--- src/rtl/pattern_pkg.sv ---
// Shared definitions for the pattern buffer and its serial loader.
package pattern_pkg;

  // Frame geometry shared with the pattern buffer.
  localparam int BUFFER_SIZE  = 22;
  localparam int BUFFER_WIDTH = 8;

  // A counter that must be able to hold the value n needs this many bits.
  function automatic int cnt_w(input int n);
    return $clog2(n + 1);
  endfunction

  localparam int BYTE_CNT_W = cnt_w(BUFFER_SIZE);
  localparam int BIT_CNT_W  = cnt_w(BUFFER_WIDTH);

  // Loader sequencing.
  typedef enum logic [1:0] {
    ST_IDLE  = 2'd0,
    ST_LOAD  = 2'd1,
    ST_SHIFT = 2'd2,
    ST_DONE  = 2'd3
  } state_e;

endpackage

--- src/rtl/pattern_bit_shifter.sv ---
// Bit-level datapath of the loader: transmit and receive shift registers
// plus the bit counter for one field.
//   load     : capture load_data; its MSB appears on sin in the next cycle.
//   shift_en : one scan-chain shift happens at this edge; sout is sampled.
//   last     : the current shift cycle carries the final bit of the field.
//   rx_word  : received field including the bit being sampled this cycle.
module pattern_bit_shifter
  import pattern_pkg::*;
#(
  parameter int W = BUFFER_WIDTH
) (
  input  logic         clk,
  input  logic         rst,
  input  logic         load,
  input  logic [W-1:0] load_data,
  input  logic         shift_en,
  input  logic         sout,
  output logic         sin,
  output logic         last,
  output logic [W-1:0] rx_word
);

  localparam int BCW = cnt_w(W);

  logic [W-1:0]   tx_sr_q, tx_sr_d;
  logic [W-1:0]   rx_sr_q, rx_sr_d;
  logic [BCW-1:0] bit_cnt_q, bit_cnt_d;
  logic           sin_q, sin_d;

  assign last    = (bit_cnt_q == BCW'(W - 1));
  assign rx_word = {rx_sr_q[W-2:0], sout};
  assign sin     = sin_q;

  // sin is kept as its own flop so the pin is registered; tx_sr holds the
  // bits still to be sent after the one currently on sin.
  always_comb begin
    tx_sr_d   = tx_sr_q;
    rx_sr_d   = rx_sr_q;
    bit_cnt_d = bit_cnt_q;
    sin_d     = sin_q;
    if (load) begin
      tx_sr_d   = {load_data[W-2:0], 1'b0};
      sin_d     = load_data[W-1];
      bit_cnt_d = '0;
    end else if (shift_en) begin
      rx_sr_d = {rx_sr_q[W-2:0], sout};
      if (last) begin
        bit_cnt_d = '0;
        sin_d     = 1'b0;
        tx_sr_d   = '0;
      end else begin
        bit_cnt_d = bit_cnt_q + 1'b1;
        sin_d     = tx_sr_q[W-1];
        tx_sr_d   = {tx_sr_q[W-2:0], 1'b0};
      end
    end
  end

  // Datapath registers with asynchronous clear.
  always_ff @(posedge clk or posedge rst) begin
    if (rst) begin
      tx_sr_q   <= '0;
      rx_sr_q   <= '0;
      bit_cnt_q <= '0;
      sin_q     <= 1'b0;
    end else begin
      tx_sr_q   <= tx_sr_d;
      rx_sr_q   <= rx_sr_d;
      bit_cnt_q <= bit_cnt_d;
      sin_q     <= sin_d;
    end
  end

endmodule

--- src/rtl/pattern_loader.sv ---
// Serial programmer for the pattern buffer scan chain. Takes one frame of
// BUFFER_SIZE bytes over byte_valid/byte_ready, shifts each MSB-first into
// the chain and returns the displaced old contents on rd_byte/rd_valid.
//
// Handshake: a byte transfers on a rising clk edge where byte_valid and
// byte_ready are both high; byte_ready is high only in LOAD, byte_valid may
// stall for any number of cycles and byte_in is ignored while byte_ready=0.
module pattern_loader
  import pattern_pkg::*;
#(
  parameter int BUFFER_SIZE  = pattern_pkg::BUFFER_SIZE,
  parameter int BUFFER_WIDTH = pattern_pkg::BUFFER_WIDTH
) (
  input  logic                    clk,
  input  logic                    rst,
  input  logic                    start,
  input  logic [BUFFER_WIDTH-1:0] byte_in,
  input  logic                    byte_valid,
  output logic                    byte_ready,
  output logic                    ssel,
  output logic                    sin,
  input  logic                    sout,
  output logic [BUFFER_WIDTH-1:0] rd_byte,
  output logic                    rd_valid,
  output logic                    busy,
  output logic                    done
);

  localparam int BYW = cnt_w(BUFFER_SIZE);

  state_e                  state_q, state_d;
  logic [BYW-1:0]          byte_cnt_q, byte_cnt_d;
  logic                    byte_ready_q, byte_ready_d;
  logic                    ssel_q, ssel_d;
  logic [BUFFER_WIDTH-1:0] rd_byte_q, rd_byte_d;
  logic                    rd_valid_q, rd_valid_d;
  logic                    busy_q, busy_d;
  logic                    done_q, done_d;

  logic                    accept;
  logic                    shift_en;
  logic                    last_bit;
  logic [BUFFER_WIDTH-1:0] rx_word;

  assign accept   = (state_q == ST_LOAD) && byte_valid && byte_ready_q;
  assign shift_en = (state_q == ST_SHIFT);

  pattern_bit_shifter #(.W(BUFFER_WIDTH)) u_shifter (
    .clk       (clk),
    .rst       (rst),
    .load      (accept),
    .load_data (byte_in),
    .shift_en  (shift_en),
    .sout      (sout),
    .sin       (sin),
    .last      (last_bit),
    .rx_word   (rx_word)
  );

  // Frame sequencing; all outputs are decoded from the next state so that
  // every pin comes straight from a flop.
  always_comb begin
    state_d    = state_q;
    byte_cnt_d = byte_cnt_q;
    rd_byte_d  = rd_byte_q;
    rd_valid_d = 1'b0;
    case (state_q)
      ST_IDLE: begin
        byte_cnt_d = '0;
        if (start) state_d = ST_LOAD;
      end
      ST_LOAD: begin
        if (accept) state_d = ST_SHIFT;
      end
      ST_SHIFT: begin
        if (last_bit) begin
          rd_byte_d  = rx_word;
          rd_valid_d = 1'b1;
          byte_cnt_d = byte_cnt_q + 1'b1;
          if (byte_cnt_d == BYW'(BUFFER_SIZE)) state_d = ST_DONE;
          else                                 state_d = ST_LOAD;
        end
      end
      ST_DONE: begin
        state_d = ST_IDLE;
      end
      default: begin
        state_d = ST_IDLE;
      end
    endcase
    byte_ready_d = (state_d == ST_LOAD);
    ssel_d       = (state_d == ST_SHIFT);
    busy_d       = (state_d == ST_LOAD) || (state_d == ST_SHIFT);
    done_d       = (state_d == ST_DONE);
  end

  // State and output registers; reset drops ssel without waiting for clk.
  always_ff @(posedge clk or posedge rst) begin
    if (rst) begin
      state_q      <= ST_IDLE;
      byte_cnt_q   <= '0;
      byte_ready_q <= 1'b0;
      ssel_q       <= 1'b0;
      rd_byte_q    <= '0;
      rd_valid_q   <= 1'b0;
      busy_q       <= 1'b0;
      done_q       <= 1'b0;
    end else begin
      state_q      <= state_d;
      byte_cnt_q   <= byte_cnt_d;
      byte_ready_q <= byte_ready_d;
      ssel_q       <= ssel_d;
      rd_byte_q    <= rd_byte_d;
      rd_valid_q   <= rd_valid_d;
      busy_q       <= busy_d;
      done_q       <= done_d;
    end
  end

  assign byte_ready = byte_ready_q;
  assign ssel       = ssel_q;
  assign rd_byte    = rd_byte_q;
  assign rd_valid   = rd_valid_q;
  assign busy       = busy_q;
  assign done       = done_q;

endmodule

--- config.mk ---
export PLATFORM = ihp-sg13g2
export DESIGN_NAME = pattern_loader
export DESIGN_NICKNAME = d
export VERILOG_FILES = /design/src/rtl/pattern_pkg.sv /design/src/rtl/pattern_bit_shifter.sv /design/src/rtl/pattern_loader.sv
export SDC_FILE = /design/constraint.sdc
export NUM_CORES = 1
export LEC_CHECK = 0
export BUFFER_PORTS_ARGS = -buffer_cell sg13g2_buf_4
export CORE_MARGIN = 22
export CORE_UTILIZATION = 32
export DETAILED_ROUTE_END_ITERATION = 16
export SLEW_MARGIN = 20
export SYNTH_ARGS = -nofsm -noshare
export SYNTH_HDL_FRONTEND = slang
export SYNTH_SLANG_ARGS = --single-unit
--- constraint.sdc ---
create_clock -name clk -period 1.3 [get_ports clk]
set_clock_uncertainty 0.05 [all_clocks]
set_input_delay 0.26 -clock clk [delete_from_list [all_inputs] [get_ports clk]]
set_output_delay 0.26 -clock clk [all_outputs]
set_load 0.02 [all_outputs]
* After elaboration in Yosys (flattened, before gate mapping) *
Cells that the tools add are included.

storage, ports and cells
  output and inout bits = 14
  bits in registers = 40
  bits of input ports = 13
  word-level logic and storage cells = 51

cells by class
  eq/ne operators = 9
  multiplexer cells = 18
  add/subtract/negate cells = 2
  reductions and logical operators = 9
  bitwise logic cells = 1

operators with widths
  operator                                                                  count
  8-bit two-way mux                                                         3
  4-bit two-way mux                                                         3
  5-bit case mux with 2 select lines                                        1
  2-bit equality test (second input constant)                               4
  2-bit two-way mux                                                         4
  2-bit case mux with 4 select lines                                        1
  2-bit AND reduction                                                       3
  5-bit by 1-bit adder with 5-bit output (second input constant)            1
  5-bit equality test (second input constant)                               1
  1-bit two-way mux                                                         5
  5-bit two-way mux                                                         1
  4-bit by 1-bit adder with 4-bit output (second input constant)            1
  2-bit by 1-bit equality test with 1-bit output (second input constant)    2
  4-bit by 3-bit equality test with 1-bit output (second input constant)    1
  2-bit nonzero test                                                        2
  1-bit logical AND                                                         2
  2-bit zero test                                                           1
  2-bit by 1-bit inequality test with 1-bit output (second input constant)  1
  1-bit logical OR                                                          1
  1-bit inverter                                                            1

* Depth between registers and ports, before layout *
Gate-level depths: netlist of run 1.

  depth in word-level cells = 7
  depth in mapped cells = 6
  depth with buffers taken out = 4

* Hierarchy *
From an unflattened synthesis of run 1, not the netlist that was laid out.

unflattened totals
  cell total of the unflattened synthesis = 160
  area total of the unflattened synthesis = 3231.1 µm²

modules (own cells, without submodules)
  module               area each (µm²)  sequential area each (µm²)  cells each  times used
  pattern_loader       1618.4           979.8                       76          1
  pattern_bit_shifter  1612.7           930.8                       84          1

* Least setup slack after synthesis of run 1 *
No wires, ideal clock.

  path kind = reg-to-reg
  from = register state_q[0]
  to = register rd_byte_q[0] (netlist: rd_byte[0])
  path buffers = 2
  data arrival time = 0.843 ns
  stages on the path, launching flop included = 6
  setup slack = 0.285 ns
  clock period less this slack = 1.015 ns
  data required time = 1.128 ns
  library setup time = 0.122 ns
  cells stage by stage = dfrbpq_1 > nand2b_1 > buf_4 > nor4_2 > buf_8 > mux2_1

between the ends
  word-level cells in the longest chain between the ends = 2

ends and longest elaborated chain
  element                               line                   source
  start, declared                       pattern_loader.sv:31   state_e state_q, state_d;
  start signal, assigned                pattern_loader.sv:109  state_q <= state_d;
  2-bit equality test                   pattern_loader.sv:67   case (state_q)
  2-bit AND reduction (no source line)  --
  end signal, assigned                  pattern_loader.sv:113  rd_byte_q <= rd_byte_d;
  end, declared                         pattern_loader.sv:35   logic [BUFFER_WIDTH-1:0] rd_byte_q, rd_byte_d;

No other way between the ends.
A chain may end at the register's enable or synchronous reset.

* Worst setup path in the final report of run 1 *
  from = register state_q[0]
  to = register u_shifter.tx_sr_q[2]

between the ends
  word-level cells in the longest chain between the ends = 4
  elaborated cells on any way between the ends = 6
  classes of those cells = eq/ne (2); mux (1); reduce/logical (3)

ends and longest elaborated chain
  element                                                         line                       source
  2-bit by 1-bit equality test with 1-bit output                  pattern_loader.sv:45       assign accept = (state_q == ST_LOAD) && byte_valid && byte_ready_q;
  1-bit logical AND (2 in a row)                                  pattern_loader.sv:45
  8-bit two-way mux / 2-bit nonzero test (equally long branches)  --
  end signal, assigned                                            pattern_bit_shifter.sv:67  tx_sr_q <= tx_sr_d;
  end, declared                                                   pattern_bit_shifter.sv:25  logic [W-1:0] tx_sr_q, tx_sr_d;

Parallel ways exist; a longest one is shown, timed or not.

==> run summary, run 1 <==
Final Hold Viols: 0
worst IR drop on VDD: 0.0107 V
RR Endpoint: u_shifter.tx_sr_q[2]
worst skew pair latency: 0.22 ns
worst reg2reg path depth: 5
clock sink count: 39
overall routing resource usage: 0.0340
cell taking the most area after synthesis: dfrbpq_1
Hold EP: u_shifter.tx_sr_q[1]
drc violations: 0
total wire length: 4620 µm
Synth Instances: 145
hold-critical path depth: 3
CP max stage delay: 0.26 ns
Synth cell types: 25
drt pass-1 iters: 4
Final period util: 0.894
H-tree depth: 3
Area growth syn-to-layout: 18.8%
DR vias/cell: 5.80
post-cts sizing count: 0
endpoint type of the worst setup path: flip-flop
pins over their fanout limit: 0
Slew @ Worst Pin: 0.218 ns
Num CTS Buffers: 9
leak pwr: 369 nW
Req. time, crit path: 1.35 ns
Max Cap Viol: 0
wire length per cell: 24.1 µm
Worst-path clk slew: 0.04 ns
HPWL after DPL: 3540 µm
Worst slew margin: 0.913
number of top-level pins: 27
nets@finish: 206
reg2reg start: state_q[0]
core region area: 9210 µm²
top routing layer used: Metal4
layout cell share with drive strength beyond 1: 0.203
Final Power: 3.53 mW
Yosys top cell area share: 0.627
count leader, synth: dfrbpq_1
GP Congestion: 0.483
Slew Viols, Final: 0
initial antenna violation count: 0
register area share after synthesis: 0.627
CTS tree: done
RSZ-0062 raised after global routing: no
first-pass GRT wire length: 7100 µm
number of well taps: 0
Slowest-stage cell, CP: dfrbpq_1
hold crit path type: input pin to flip-flop
Initial Util: 0.331
register-to-register setup slack: 0.14 ns
synth top area cells: dfrbpq_1 (63%), mux2_1 (10%), nor2_1 (3.6%)
antenna cells: 0
CP Class: flip-flop to flip-flop
detailed router's first-iteration violation count: 45
synthesized net count: 158
worst path cell trace: nand2b_1 -> buf_1 -> buf_1 -> a22oi_1 -> a21oi_1
cell repeated most along the worst path: buf_1
pwr/cell area: 975 nW/µm²
Synth Area per Inst: 21.0 µm²
Worst setup SP type: flip-flop
top achievable clock speed: 860 MHz
status: complete, no violations
hold buffers post-CTS: 0
Port Buffer Count: 26
Die W: 142 µm
Metal2 WL: 2360 µm
Crit Path Max Fanout: 8
via count: 1,113
Root Buffer: buf_4
Synth Flop Type: dfrbpq_1
post-route ant nets: 0
Setup Viol. Count Final: 0
number of global-route vias before repair: 1,182
Mapped Area: 3050 µm²
crit path time final: 1.16 ns
Fin Setup TNS: 0 ns
Metal4 routed WL: 59 µm
Rows: 25
DR WL Metal3: 2200 µm
Yosys reg bits: 39
deepest clock path buffer count: 2
postcts setup bufs: 0
largest net degree at the start of global routing: 9
arrival time worst endpoint: 1.22 ns
most frequent cells after synthesis: dfrbpq_1 (39), mux2_1 (17), nor2_1 (15)
Synthesis Warnings: 1
worst hold start: byte_in[0]
Die Area: 20,100 µm²
Congestion Overflow GR: 0
DIE HEIGHT: 142 µm
-- final cells by class --
type	instances	area, µm²
clock buffers	9	131
clock inverters	1	5.44
fillers	576	5590
inverters	8	43.5
multi-input cells	92	1020
flip-flops and latches	39	1910
repair buffers	43	510
-- cells by family (layout without fill, tap and decap cells) --
group	Yosys count	in the layout	synth area share
flops	39	39	0.627
buf+inv	14	61	0.0381
xor+xnor	1	1	0.00476
mux	17	17	0.101
simple gates	44	44	0.127
compound gates	30	30	0.102
-- layer usage --
metal | global-route usage | vias up
Metal4 | 0.000236 | 0
Metal2 | 0.0780 | 469
Metal3 | 0.0599 | 10
Metal5 | 0 | -
Metal1 | - | 634
-- per-stage QoR --
step	hold WS (ns)	util	worst slack, ns	cells	cell area (µm²)
6_report	0.157	0.393	0.137	192	3620
5_1_grt	0.141	0.393	0.0555	192	3620
4_1_cts	0.143	0.393	0.137	192	3620
3_5_place_dp	0.237	0.379	0.175	182	3490
3_3_place_gp	0.231	0.379	0.175	182	3490
2_1_floorplan	0.217	-	0.103	145	3050
-- power breakdown --
group | internal (mW) | switching (mW)
Clock | 0.255 | 0.250
Sequential | 2.15 | 0.156
Combinational | 0.375 | 0.347
-- registers in the layout, summed over array words and instances, names as in the netlist, 2 cells and up --
name	cells
byte_cnt_q	5
state_q	2
u_shifter.tx_sr_q	7
u_shifter.bit_cnt_q	4
u_shifter.rx_sr_q	7
rd_byte	8
-- critical path: cells and delay by family, from the launching register on --
kind | cells | cell delay [ns]
compound gates | 2 | 0.21
buf+inv | 2 | 0.37
flops | 1 | 0.26
simple gates | 1 | 0.15
-- how the worst max path moves through the flow --
stage / from / to / slack [ns] / cells past startpoint
floorplan: rst / busy / 0.10 / 1
global placement: byte_valid / u_shifter.tx_sr_q[5] / 0.18 / 6
detailed placement: state_q[0] / u_shifter.tx_sr_q[4] / 0.18 / 5
CTS: state_q[0] / u_shifter.tx_sr_q[4] / 0.14 / 5
global route: state_q[0] / u_shifter.sin / 0.06 / 5
finish: state_q[0] / u_shifter.tx_sr_q[2] / 0.14 / 5
-- layout by cell type (no fill, tap or decap), types with 2 or more instances in the layout --
cell type and n:
o21ai_1 7, mux2_1 17, and2_1 3, nand2b_1 2
nor3_1 3, or2_1 2, a21oi_1 9, buf_4 36
a22oi_1 8, nor2_1 15, buf_1 15, dfrbpq_1 39
nand3_1 5, nand2_1 7, inv_1 9, a21o_1 5
nand4_1 3
(Power assumes the default switching activity.)
==> run 2, diff against run 1 <==
Settings changed: CAP_MARGIN set to 20, CORE_UTILIZATION 32 to 45, PLACE_DENSITY set to 0.67.
==> run 2 against run 1 <==
  * Via count increased by 12%
  * Clock-buffer cell count unchanged
  * Clock power increased by 3%
  * Combinational power increased by 3.5%
  * Core utilization increased by 17 points
  * Sequential share of layout area decreased by 0.32 points
  * Maximum frequency increased by 1.7%
  * Die area decreased by 20%
  * Sequential power about the same
  * Non-clock buffer count increased by 1
  * Largest cell class unchanged
  * Highest routed layer unchanged
==> run summary, run 2 (same netlist as run 1, synthesis figures left out) <==
status: complete, no violations
deepest clock path buffer count: 2 (unchanged)
Congestion Overflow GR: 0 (unchanged)
total wire length: 5070 µm (+9.7%)
arrival time worst endpoint: 1.20 ns (-0.02 ns)
max reg flops: 8 (unchanged)
detailed router's first-iteration violation count: 38 (-16%)
drt pass-1 iters: 4 (unchanged)
worst IR drop on VDD: 0.00562 V (-48%)
Worst-path clk slew: 0.04 ns (about the same)
number of global-route vias before repair: 1,347 (+14%)
hold crit path type: input pin to flip-flop
dpl ws: 0.162 ns (-0.0131 ns)
Crit Path Max Fanout: 7 (-1)
CTS tree: done
pwr/cell area: 984 nW/µm² (+0.90%)
antenna cells: 0 (unchanged)
Final Hold Viols: 0 (unchanged)
most common cell after layout, fill and taps aside: dfrbpq_1
layout cell share with drive strength beyond 1: 0.218 (+0.0145)
fill count: 361 (-37%)
DIE HEIGHT: 126 µm (-11%)
Worst slew margin: 0.910 (-0.00326)
Num CTS Buffers: 9 (unchanged)
via count: 1,241 (+12%)
core region area: 6520 µm² (-29%)
postcts setup bufs: 0 (unchanged)
final setup margin: 0.156 ns (+0.0191 ns)
Setup Viol. Count Final: 0 (unchanged)
Worst setup SP type: flip-flop
Rows: 21 (-16%)
Fin Setup TNS: 0 ns (unchanged)
post-route ant nets: 0 (unchanged)
GP Congestion: 0.497 (+2.8%)
drc violations: 0 (unchanged)
Area growth syn-to-layout: 19.5%
crit path time final: 1.14 ns (-0.0191 ns)
hold buffers post-CTS: 0 (unchanged)
post-cts sizing count: 0 (unchanged)
worst skew pair latency: 0.23 ns (about the same)
H-tree depth: 3 (unchanged)
Final Power: 3.58 mW (+1.5%)
top achievable clock speed: 874 MHz (+1.7%)
HPWL after DPL: 3950 µm (+12%)
Hold WS: 0.155 ns (-0.00194 ns)
initial antenna violation count: 0 (unchanged)
most frequent cells in the layout: dfrbpq_1 (39), buf_4 (35), mux2_1 (17), nor2_1 (15), buf_1 (13)
largest net degree at the start of global routing: 9 (unchanged)
DR vias/cell: 6.43 (+11%)
pins over their fanout limit: 0 (unchanged)
first-pass GRT wire length: 8250 µm (+16%)
wire length per cell: 26.3 µm (+9.1%)
Port Buffer Count: 26 (unchanged)
Slew @ Worst Pin: 0.226 ns (+0.00817 ns)
Req. time, crit path: 1.35 ns (about the same)
nets@finish: 207 (+0.49%)
number of top-level pins: 27 (unchanged)
Die Area: 16,000 µm² (-20%)
Die W: 126 µm (-11%)
Final period util: 0.880 (-0.0147)
Slew Viols, Final: 0 (unchanged)
leak pwr: 201 nW (-46%)
number of well taps: 0 (unchanged)
overall routing resource usage: 0.0478 (+0.0138)
Initial Util: 0.468 (+0.137)
Root Buffer: buf_4
RSZ-0062 raised after global routing: no
Max Cap Viol: 0 (unchanged)
endpoint type of the worst setup path: flip-flop
CP Class: flip-flop to flip-flop
clock sink count: 39 (unchanged)
-- run 2: cell types whose count changed in the layout (fill, tap and decap cells not counted) --
cell   before  now
buf_1      15   13
buf_2       1    4
buf_4      36   35
buf_8       0    1
-- run 2: power by group --
group          switching, mW  internal, mW
Clock                  0.265         0.256
Combinational          0.370         0.378
Sequential             0.169          2.15
-- run 2: per-layer routing --
| layer | vias to the layer above | track usage | wire [µm] |
|---|---|---|---|
| Metal4 | 0 | 0 | 175 |
| Metal3 | 38 | 0.0765 | 2370 |
| Metal5 | - | 0 | 0 |
| Metal1 | 637 | - | - |
| Metal2 | 566 | 0.120 | 2530 |
-- run 2: area by class of cell --
cell class,count,area (µm²),area share
clock inverter,1,5.44,0.00149
timing repair buffer,44,532,0.146
clock buffer,9,131,0.0359
inverter,8,43.5,0.0120
multi-input combinational,92,1020,0.280
sequential,39,1910,0.524
-- run 2: final timing paths --
kind                                      startpoint                   end  slack (ns)  cells after the start
worst min register to register  u_shifter.tx_sr_q[1]  u_shifter.tx_sr_q[1]        0.25                      2
worst max register to register            state_q[1]  u_shifter.tx_sr_q[6]        0.16                      6
worst max-delay path                      state_q[1]  u_shifter.tx_sr_q[6]        0.16                      6
max in group asynchronous                        rst  u_shifter.tx_sr_q[2]        0.60                      3
worst min-delay path                      byte_in[0]  u_shifter.tx_sr_q[1]        0.15                      3
min in group asynchronous                        rst            rd_byte[7]        0.31                      2
-- run 2: critical path, stage by stage (launching register included) --
cell and delay (ns):
dfrbpq_1 0.22, inv_1 0.10, nand4_1 0.23, buf_1 0.16, buf_1 0.15, nor2_1 0.09, a21oi_1 0.04
-- run 2: stage by stage --
stage / instances / area [µm²] / util
CTS: 193 / 3640 / 0.559
detailed placement: 183 / 3510 / 0.538
global placement: 183 / 3510 / 0.538
floorplan: 145 / 3050 / -
global route: 193 / 3640 / 0.559
finish: 193 / 3640 / 0.559
==> run 3, diff against run 2 <==
Clock period 1.3 ns to 1.4 ns, I/O delays scaled along.
==> run 3 against run 2 <==
  * Die area stayed put
  * Clock power shrank 9.2%
  * Maximum frequency shrank 2.0%
  * Setup slack improved by 0.076 ns
  * Final cell count is the same
  * Non-clock buffer count stayed put
  * Via count down 4.4%
  * Largest power group unchanged
  * Clock-buffer cell count unchanged
==> run summary, run 3 (same netlist as run 1, synthesis figures left out) <==
overall routing resource usage: 0.0445 (-0.00334)
endpoint type of the worst setup path: flip-flop
via count: 1,187 (-4.4%)
CP Launch Point: state_q[0]
number of top-level pins: 27 (unchanged)
Req. time, crit path: 1.45 ns (+0.10 ns)
Num CTS Buffers: 9 (unchanged)
Worst setup SP type: flip-flop
Slew @ Worst Pin: 0.241 ns (+0.0149 ns)
sequential power share: 0.645 (about the same)
leak pwr: 204 nW (+1.4%)
sw frac: 0.222 (-0.00283)
initial antenna violation count: 0 (unchanged)
drt pass-1 iters: 4 (unchanged)
clock network power share: 0.143 (-0.002)
Metal4 routed WL: 46 µm (-74%)
Root Buffer: buf_4
worst setup path endpoint: u_shifter.tx_sr_q[5]
post-cts sizing count: 0 (unchanged)
antenna cells: 0 (unchanged)
CP Class: flip-flop to flip-flop
status: complete, no violations
combinational power share: 0.212 (+0.003)
hold crit path type: input pin to flip-flop
max reg flops: 8 (unchanged)
HPWL after DPL: 3750 µm (-5.0%)
Slew Viols, Final: 0 (unchanged)
number of well taps: 0 (unchanged)
layout cell share with drive strength beyond 1: 0.202 (-0.0155)
total wire length: 4850 µm (-4.4%)
Worst-path clk slew: 0.04 ns (about the same)
crit path time final: 1.17 ns (+0.0239 ns)
pwr/cell area: 914 nW/µm² (-7.1%)
Rows: 21 (unchanged)
Max Cap Viol: 0 (unchanged)
DR vias/cell: 6.15 (-4.4%)
H-tree depth: 3 (unchanged)
Area growth syn-to-layout: 18.9%
wire length per cell: 25.1 µm (-4.4%)
register-to-register setup slack: 0.23 ns (+0.08 ns)
nets@finish: 207 (unchanged)
Metal2 WL: 2450 µm (-3.0%)
DR WL Metal3: 2350 µm (-0.76%)
Initial Util: 0.468 (unchanged)
Final Hold Viols: 0 (unchanged)
GP Congestion: 0.501 (+0.81%)
Fin Setup TNS: 0 ns (unchanged)
hold buffers post-CTS: 0 (unchanged)
detailed router's first-iteration violation count: 54 (+42%)
worst IR drop on VDD: 0.00601 V (+6.9%)
pins over their fanout limit: 0 (unchanged)
postcts setup bufs: 0 (unchanged)
Port Buffer Count: 26 (unchanged)
sw power: 734 µW (-8.7%)
Cell Int Power: 2.58 mW (-7.2%)
Setup Viol. Count Final: 0 (unchanged)
deepest clock path buffer count: 2 (unchanged)
arrival time worst endpoint: 1.22 ns (+0.02 ns)
Die Area: 16,000 µm² (unchanged)
Crit Path Max Fanout: 8 (+1)
Final period util: 0.834 (-0.0458)
RSZ-0062 raised after global routing: no
Worst slew margin: 0.904 (-0.00594)
first-pass GRT wire length: 7780 µm (-5.7%)
most frequent cells in the layout: dfrbpq_1 (39), buf_4 (35), mux2_1 (17), buf_1 (16), nor2_1 (15)
largest net degree at the start of global routing: 9 (unchanged)
CTS tree: done
top achievable clock speed: 857 MHz (-2.0%)
post-route ant nets: 0 (unchanged)
reg2reg start: state_q[0]
core region area: 6520 µm² (unchanged)
number of global-route vias before repair: 1,284 (-4.7%)
RR Endpoint: u_shifter.tx_sr_q[5]
Finished Cell Area: 3620 µm² (-0.55%)
worst reg2reg path depth: 6 (unchanged)
drc violations: 0 (unchanged)
clock sink count: 39 (unchanged)
dpl cell area: 3490 µm² (-0.57%)
Congestion Overflow GR: 0 (unchanged)
worst skew pair latency: 0.22 ns (about the same)
Die W: 126 µm (unchanged)
most common cell after layout, fill and taps aside: dfrbpq_1
DIE HEIGHT: 126 µm (unchanged)
[run 3: worst min path at each step]
stage	from	to	cells past startpoint
floorplan	u_shifter.tx_sr_q[1]	u_shifter.tx_sr_q[1]	2
global placement	u_shifter.bit_cnt_q[3]	u_shifter.bit_cnt_q[3]	2
detailed placement	u_shifter.bit_cnt_q[3]	u_shifter.bit_cnt_q[3]	2
CTS	byte_in[2]	u_shifter.tx_sr_q[3]	3
global route	byte_in[1]	u_shifter.tx_sr_q[2]	3
finish	byte_in[7]	u_shifter.sin	3
[run 3: per-layer routing]
metal	part of all wire	up-vias	GRT usage
Metal1	-	635	-
Metal2	0.51	540	0.110
Metal3	0.48	12	0.0725
Metal4	0.0095	0	0
Metal5	0	-	0
[run 3: stage by stage]
| stage | hold WS (ns) | utilization | cells | worst slack, ns | power, mW |
|---|---|---|---|---|---|
| CTS | 0.180 | 0.556 | 193 | 0.240 | 3.33 |
| finish | 0.187 | 0.556 | 193 | 0.233 | 3.31 |
| global placement | 0.239 | 0.535 | 183 | 0.242 | 2.83 |
| global route | 0.178 | 0.556 | 193 | 0.0950 | 3.47 |
| floorplan | 0.217 | - | 145 | 0.183 | 2.59 |
| detailed placement | 0.246 | 0.535 | 183 | 0.236 | 2.85 |
[run 3: power by group through the flow]
| stage | Clock, mW | Sequential (mW) | Combinational [mW] |
|---|---|---|---|
| after detailed placement | 0 | 2.16 | 0.692 |
| final | 0.473 | 2.14 | 0.702 |
| after global routing | 0.522 | 2.17 | 0.772 |
| after CTS | 0.485 | 2.14 | 0.704 |
| after global placement | 0 | 2.15 | 0.680 |
| after floorplan | 0 | 2.16 | 0.431 |
[run 3: cell type report]
class	instances	area [µm²]
clock buffers	9	131
clock inverters	1	5.44
fillers	349	2890
inverters	8	43.5
multi-input cells	92	1020
flip-flops and latches	39	1910
repair buffers	44	512
[run 3: worst max-delay path, cell delays in order (launching register included)]
cell,delay [ns]
dfrbpq_1,0.19
buf_1,0.15
nand4_1,0.24
buf_1,0.15
buf_1,0.14
nor2_1,0.08
a21oi_1,0.04
